[config.mk]
export PLATFORM = asap7
export DESIGN_NAME = cpu_trace_dumper
export DESIGN_NICKNAME = d
export VERILOG_FILES = /design/src/rtl/cpu_trace_dumper.sv
export SDC_FILE = /design/constraint.sdc
export NUM_CORES = 1
export LEC_CHECK = 0
export ABC_AREA = 1
export BUFFER_PORTS_ARGS = -buffer_cell BUFx3_ASAP7_75t_R
export CAP_MARGIN = 20
export CORE_MARGIN = 1.5
export CORE_UTILIZATION = 30
export CORNER = BC
export CTS_BUF_LIST = BUFx2_ASAP7_75t_R BUFx4_ASAP7_75t_R BUFx8_ASAP7_75t_R
export DETAILED_ROUTE_END_ITERATION = 6
export GPL_ROUTABILITY_DRIVEN = 0
export PLACE_DENSITY = 0.46
export SKIP_LAST_GASP = 1
export SLEW_MARGIN = 20
export SYNTH_ARGS = -nofsm -noshare
export SYNTH_HDL_FRONTEND = slang
export SYNTH_SLANG_ARGS = --single-unit
export TNS_END_PERCENT = 100
[constraint.sdc]
# times in ps, capacitances in fF
create_clock -name clk_i -period 2110 [get_ports clk_i]
set_input_delay 316.5 -clock clk_i [delete_from_list [all_inputs] [get_ports clk_i]]
set_output_delay 316.5 -clock clk_i [all_outputs]
set_load 0.5 [all_outputs]
[src/rtl/cpu_trace_dumper.sv]
// Snapshots PC and cycle/stall/flush counters on trigger, then streams a header, the register file and low data memory as one frame.
// Latency: word 0 is valid the cycle after the trigger edge; header words 1/cycle; register and memory words 2 cycles each (fetch + send).
// Backpressure: a valid word holds data/last until tx_ready_i; every ready-low cycle stretches the frame by one cycle.
module cpu_trace_dumper #(
    parameter int NUM_REGS      = 32,
    parameter int NUM_MEM_WORDS = 8,
    parameter int CNT_W         = 32
) (
    input  logic        clk_i,
    input  logic        rst_i,
    input  logic        start_i,
    input  logic        trigger_i,
    input  logic [31:0] pc_i,
    input  logic        stall_i,
    input  logic        flush_i,
    output logic [4:0]  reg_addr_o,
    input  logic [31:0] reg_data_i,
    output logic [31:0] mem_addr_o,
    input  logic [31:0] mem_data_i,
    output logic [31:0] tx_data_o,
    output logic        tx_valid_o,
    input  logic        tx_ready_i,
    output logic        tx_last_o,
    output logic        busy_o,
    output logic        overflow_o
);

    typedef enum logic [2:0] {
        IDLE,
        HDR,
        REG_FETCH,
        REG_SEND,
        MEM_FETCH,
        MEM_SEND
    } state_t;

    localparam logic [4:0]       REG_LAST = 5'(NUM_REGS - 1);
    localparam logic [31:0]      MEM_LAST = 32'((NUM_MEM_WORDS - 1) * 4);
    localparam logic [CNT_W-1:0] CNT_ONE  = 1;
    localparam logic [2:0]       HDR_LAST = 3'd4;

    state_t state, state_nxt;

    logic [CNT_W-1:0] cycle_cnt, stall_cnt, flush_cnt;
    logic [CNT_W-1:0] snap_cycle, snap_stall, snap_flush;
    logic [31:0]      snap_pc;
    logic [15:0]      seq;
    logic [2:0]       hdr_idx;
    logic             tx_acc;
    logic             reg_last;
    logic             mem_last;

    assign tx_acc   = tx_valid_o & tx_ready_i;
    assign reg_last = (reg_addr_o == REG_LAST);
    assign mem_last = (mem_addr_o == MEM_LAST);

    always_ff @(posedge clk_i or posedge rst_i) begin
        if (rst_i) begin
            state <= IDLE;
        end else begin
            state <= state_nxt;
        end
    end

    always_comb begin
        state_nxt  = state;
        tx_valid_o = 1'b0;
        tx_last_o  = 1'b0;
        busy_o     = 1'b1;
        case (state)
            IDLE: begin
                busy_o = 1'b0;
                if (trigger_i) begin
                    state_nxt = HDR;
                end
            end
            HDR: begin
                tx_valid_o = 1'b1;
                if (tx_acc && hdr_idx == HDR_LAST) begin
                    state_nxt = REG_FETCH;
                end
            end
            REG_FETCH: begin
                state_nxt = REG_SEND;
            end
            REG_SEND: begin
                tx_valid_o = 1'b1;
                if (tx_acc) begin
                    state_nxt = reg_last ? MEM_FETCH : REG_FETCH;
                end
            end
            MEM_FETCH: begin
                state_nxt = MEM_SEND;
            end
            MEM_SEND: begin
                tx_valid_o = 1'b1;
                tx_last_o  = mem_last;
                if (tx_acc) begin
                    state_nxt = mem_last ? IDLE : MEM_FETCH;
                end
            end
            default: begin
                state_nxt = IDLE;
                busy_o    = 1'b0;
            end
        endcase
    end

    // Free-running performance counters; they keep counting through a dump.
    always_ff @(posedge clk_i or posedge rst_i) begin
        if (rst_i) begin
            cycle_cnt <= '0;
            stall_cnt <= '0;
            flush_cnt <= '0;
        end else if (start_i) begin
            cycle_cnt <= cycle_cnt + CNT_ONE;
            if (stall_i) begin
                stall_cnt <= stall_cnt + CNT_ONE;
            end
            if (flush_i) begin
                flush_cnt <= flush_cnt + CNT_ONE;
            end
        end
    end

    always_ff @(posedge clk_i or posedge rst_i) begin
        if (rst_i) begin
            overflow_o <= 1'b0;
        end else if (trigger_i && state != IDLE) begin
            overflow_o <= 1'b1;
        end
    end

    always_ff @(posedge clk_i or posedge rst_i) begin
        if (rst_i) begin
            snap_cycle <= '0;
            snap_stall <= '0;
            snap_flush <= '0;
            snap_pc    <= '0;
            seq        <= '0;
            hdr_idx    <= '0;
            tx_data_o  <= '0;
            reg_addr_o <= '0;
            mem_addr_o <= '0;
        end else begin
            case (state)
                IDLE: begin
                    if (trigger_i) begin
                        snap_cycle <= cycle_cnt;
                        snap_stall <= stall_cnt;
                        snap_flush <= flush_cnt;
                        snap_pc    <= pc_i;
                        hdr_idx    <= '0;
                        tx_data_o  <= 32'hD0D0_0000 | {16'h0000, seq};
                    end
                end
                HDR: begin
                    if (tx_acc) begin
                        hdr_idx <= hdr_idx + 3'd1;
                        case (hdr_idx)
                            3'd0:    tx_data_o <= 32'(snap_cycle);
                            3'd1:    tx_data_o <= snap_pc;
                            3'd2:    tx_data_o <= 32'(snap_stall);
                            3'd3:    tx_data_o <= 32'(snap_flush);
                            default: reg_addr_o <= '0;
                        endcase
                    end
                end
                REG_FETCH: begin
                    tx_data_o <= reg_data_i;
                end
                REG_SEND: begin
                    if (tx_acc) begin
                        if (reg_last) begin
                            mem_addr_o <= '0;
                        end else begin
                            reg_addr_o <= reg_addr_o + 5'd1;
                        end
                    end
                end
                MEM_FETCH: begin
                    tx_data_o <= mem_data_i;
                end
                MEM_SEND: begin
                    if (tx_acc) begin
                        if (mem_last) begin
                            seq <= seq + 16'd1;
                        end else begin
                            mem_addr_o <= mem_addr_o + 32'd4;
                        end
                    end
                end
                default: begin
                    hdr_idx <= '0;
                end
            endcase
        end
    end

endmodule

After elaboration in Yosys (flattened, before gate mapping)
Index checks and enable logic that the tools add are counted.
Widths: inputs -> output; s select.

operators by class
  add/subtract/negate cells = 7
  mux-type cells = 27
  eq/ne operators = 21
  bitwise logic cells = 2
  reductions and logical operators = 21

operators with widths
  kind                   number
  $pmux 32 s4            2
  $mux 32                6
  $add 32x1->32 const B  3
  $pmux 32 s2            1
  $add 32x3->32 const B  1
  $eq 32x5->1 const B    1
  $mux 3                 8
  $mux 5                 4
  $ne 2x2->1 const B     9
  $pmux 3 s6             1
  $add 16x1->16 const B  1
  $eq 3x2->1 const B     4
  $pmux 5 s2             1
  $reduce_and 5->1       2
  $eq 3x3->1 const B     3
  $pmux 3 s3             1
  $reduce_and 4->1       2
  $reduce_or 4->1        2
  $eq 3x1->1 const B     2
  $logic_not 3->1        2
  $reduce_and 2->1       3
  $reduce_and 3->1       2
  $add 5x1->5 const B    1
  $eq 5x5->1 const B     1
  11 further kinds       15

word-level totals
  register bits = 316
  output and inout port bits = 73
  word-level logic and storage cells = 92

Logic depth before layout (Yosys ltp)
  depth in word-level cells = 7
  gate-level depth with buffers = 10
  gate-level depth less buffers = 9

Least setup slack after synthesis
No wires, ideal clock.

  kind = register -> output
  start = register state[2]
  end = output tx_valid_o
  required time = 1793.5 ps
  data arrival time = 180.8 ps
  cell stages (with the launch flop) = 8
  setup slack = 1612.7 ps
  cells stage by stage = DFFASRHQNx1 > BUFx4f > INVx3 > NAND2x1 > NOR2x1 > BUFx2 > BUFx2 > AO21x1

between the ends
  longest elaborated chain between the ends = 3
  elaborated cells on any way between the ends = 5

ends and longest elaborated chain
  element                             RTL line  text
  start: declaration                  42        state_t state, state_nxt;
  start signal: assignment            61        state <= state_nxt;
  $eq 3x3->1 (tied with other cells)  70        case (state)
  $reduce_or 3->1 (no source line) *  -
  $mux 1 *                            70
  end: declaration                    21        output logic tx_valid_o,

Every way passes the cells marked *; elsewhere a longest branch is shown, timed or not.

Final worst setup path
  start = register state[2]
  end = output tx_last_o

between the ends
  longest elaborated chain between the ends = 2

ends and longest elaborated chain
  element           RTL line  text
  $eq 3x3->1        70
  $mux 1            70
  end: declaration  23        output logic tx_last_o,

Every way passes these cells.

==> impl_metrics.json <==
{
  "p_sw_uw": 384,
  "yosysTopAreaCell": "DFFASRHQNx1",
  "syn_area_um2": 283,
  "combPwrFrac_pct": 44.8,
  "grt_max_degree": 109,
  "cts_hold_buf": 0,
  "ir_drop_v": 0.00113,
  "layout-drive-gt1-share_pct": 17.8,
  "die_w_um": 33.7,
  "crit_path_top_delay_cell": "NOR2x1",
  "num_rows": 113,
  "drc": 0,
  "reg2regPathDepth": 8,
  "via_per_inst": 6.81,
  "io_buffers": 173,
  "cts_tree": "done",
  "design_area_um2": 323,
  "start_util_pct": 30.2,
  "nNetsFinal": 2632,
  "p_seq_share_pct": 33.9,
  "clk_path_buf_depth": 3,
  "diodes": 0,
  "critPathMostFrequentCell": "NOR2x1",
  "netlist.area_leader.share_pct": 42.1,
  "ys_top_cells_by_area": "DFFASRHQNx1 42%, NOR2x1 12%, NAND2x1 7.6%",
  "ant_nets": 0,
  "synth_common_cells": "388 x NOR2x1, 314 x DFFASRHQNx1, 291 x INVx1",
  "route.m3.wl_um": 3390,
  "grt_overflow": 0,
  "drt_iter0_drc": 374,
  "dieHeight_um": 33.7,
  "drv_cap": 0,
  "ys_ff_latch": 314,
  "vias": 19300,
  "worst_r2r_startpoint": "state[1]$_DFFE_PP0P_",
  "cts_sinks": 314,
  "endpoint": "tx_last_o",
  "yosysSeqAreaShare_pct": 42.1,
  "ys_async_sr_fraction_pct": 100,
  "powerDensity_nw_per_um2": 2960,
  "finalHoldViolCount": 0,
  "post_cts_resized": 0,
  "cp_data_required_time_ps": 1794,
  "synth_cell_types": 30,
  "cp_max_fo": 22,
  "rsz0062_at_grt": "no",
  "cts-root-buf": "BUFx8",
  "worstSkewPairLatency_ps": 69,
  "setup_viol": 0,
  "htreeDepth": 2,
  "relSlewSlack_pct": 27.4,
  "synth.avg_cell_area_um2": 0.135,
  "crit_chain": "INVx3 > NAND2x1 > NOR2x1 > INVx2 > NOR2x1 > BUFx3",
  "p_leak_nw": 161,
  "yosys.cell_count.top_type": "NOR2x1",
  "clk_pin_slew_ps": 11,
  "reg2reg_to": "snap_stall[25]$_DFFE_PP0P_",
  "yosys_warnings": 1,
  "p_int_uw": 573,
  "critPathArrivalTime_ps": 345,
  "slowest_delay_ps": 82,
  "grt_pass1_wl_um": 10900,
  "max_clock_freq_mhz": 1510,
  "clock_power_share_pct": 21.3,
  "grt_pass1_vias": 16900,
  "clock-skew-final_ps": 6.68,
  "startpoint": "state[2]$_DFFE_PP0P_",
  "min_from": "snap_cycle[23]$_DFFE_PP0P_",
  "wl_per_cell_um": 2.60,
  "dpl.hpwl_um": 5580,
  "crit_type": "register to primary output",
  "hold_path.class": "register to register",
  "slew_violations": 0,
  "place_area_um2": 313,
  "postCtsSetupRepairBufs": 0,
  "core_um2": 936,
  "fin_crit_sh_pct": 31.4,
  "min_period_ps": 662,
  "dieArea_um2": 1140,
  "cts-buffers-inserted": 42,
  "grt_usage_pct": 7.67,
  "outcome": "finished, final reports clean",
  "area_delta_synth_final_pct": 14.4,
  "worst_pin_slew_ps": 232,
  "yosys_most_used_dff": "DFFASRHQNx1",
  "synthCells": 2093,
  "m4_length_um": 487,
  "swShare_pct": 40.1,
  "hold_slack_ps": 39.5,
  "r2r_setup_slack_ps": 1670,
  "routed_wl_um": 7370,
  "startpoint_type": "register",
  "ioPinCount": 176,
  "wl_m2_um": 3290,
  "endpoint_kind": "primary output",
  "drt_first_pass_iters": 4,
  "tns_ps": 0
}
[sequential cells by signal (all words and copies together), names as in the netlist, 5 cells and up]
name	cells
cycle_cnt	32
flush_cnt	32
snap_cycle	32
snap_flush	32
snap_pc	32
snap_stall	32
stall_cnt	32
tx_data_o	32
mem_addr_o	30
seq	16
reg_addr_o	5
[cell usage in the layout (no fill, tap or decap), types with 11 or more instances in the layout]
master	netlist	routed
BUFx8	0	50
NOR2x1	388	388
AND3x1	68	68
INVx1	291	290
XNOR2x2	21	21
AND2x2	38	38
OA21x2	35	35
NOR3x1	25	25
AO21x1	145	145
NAND3x1	22	22
OR4x1	13	13
AO22x1	30	30
DFFASRHQNx1	314	314
NAND2x1	245	245
BUFx2	91	12
XOR2x2	87	87
BUFx3	18	184
TIEHIx1	1	314
INVx2	6	11
AOI21x1	73	73
AND4x1	11	11
AOI22x1	60	60
OAI21x1	93	93
[worst min path at each step]
stage	endpoint	slack, ps	cells past startpoint
3_3_place_gp	snap_cycle[23]$_DFFE_PP0P_	39	1
6_report	snap_cycle[23]$_DFFE_PP0P_	39	1
5_1_grt	snap_cycle[23]$_DFFE_PP0P_	40	1
2_1_floorplan	snap_cycle[23]$_DFFE_PP0P_	37	1
3_5_place_dp	snap_cycle[23]$_DFFE_PP0P_	39	1
4_1_cts	snap_cycle[23]$_DFFE_PP0P_	40	1
[layer usage]
layer / track usage (%) / up-vias / part of all wire (%)
M7: 0 / - / 0
M6: 0 / 0 / 0
M5: 1.46 / 0 / 2.8
M4: 2.04 / 151 / 6.6
M3: 14.5 / 780 / 46
M2: 19.5 / 11200 / 45
M1: - / 7151 / -
[critical path: cells and delay by family (launching register included)]
kind                   cells  cell delay, ps
buffers and inverters      3              89
and+or+nand+nor            3             124
DFF                        1              61
[layout make-up]
class | count | area (um2)
clock buffers | 62 | 9.62
flip-flops and latches | 314 | 119
well taps | 283 | 8.25
tie cells | 316 | 13.8
clock inverters | 9 | 0.685
repair buffers | 188 | 16.7
inverters | 298 | 13.2
fillers | 4552 | 612
multi-input cells | 1369 | 142
[cell families after synthesis]
| family | synth area share (%) |
|---|---|
| buf+inv | 7.60 |
| simple gates | 26.8 |
| compound gates | 17.4 |
| xor+xnor | 6.13 |
| flops | 42.1 |
| other cells | 0.0310 |
[power by group through the flow]
| stage | Sequential, mW | Clock, mW | Combinational, mW |
|---|---|---|---|
| 2_1_floorplan | 0.325 | 0 | 0.352 |
| 3_3_place_gp | 0.329 | 0 | 0.426 |
| 3_5_place_dp | 0.329 | 0 | 0.428 |
| 4_1_cts | 0.325 | 0.207 | 0.429 |
| 5_1_grt | 0.329 | 0.216 | 0.453 |
| 6_report | 0.325 | 0.204 | 0.429 |
[through the flow]
stage	utilization [%]	worst slack, ps	total power, mW	instances
floorplan	-	1193	0.677	2407
global placement	33.4	1495	0.755	2766
detailed placement	33.4	1491	0.758	2766
CTS	34.5	1437	0.962	2837
global route	34.6	1432	0.997	2839
finish	34.6	1448	0.957	2839
Power figures use the tool's default switching activity.
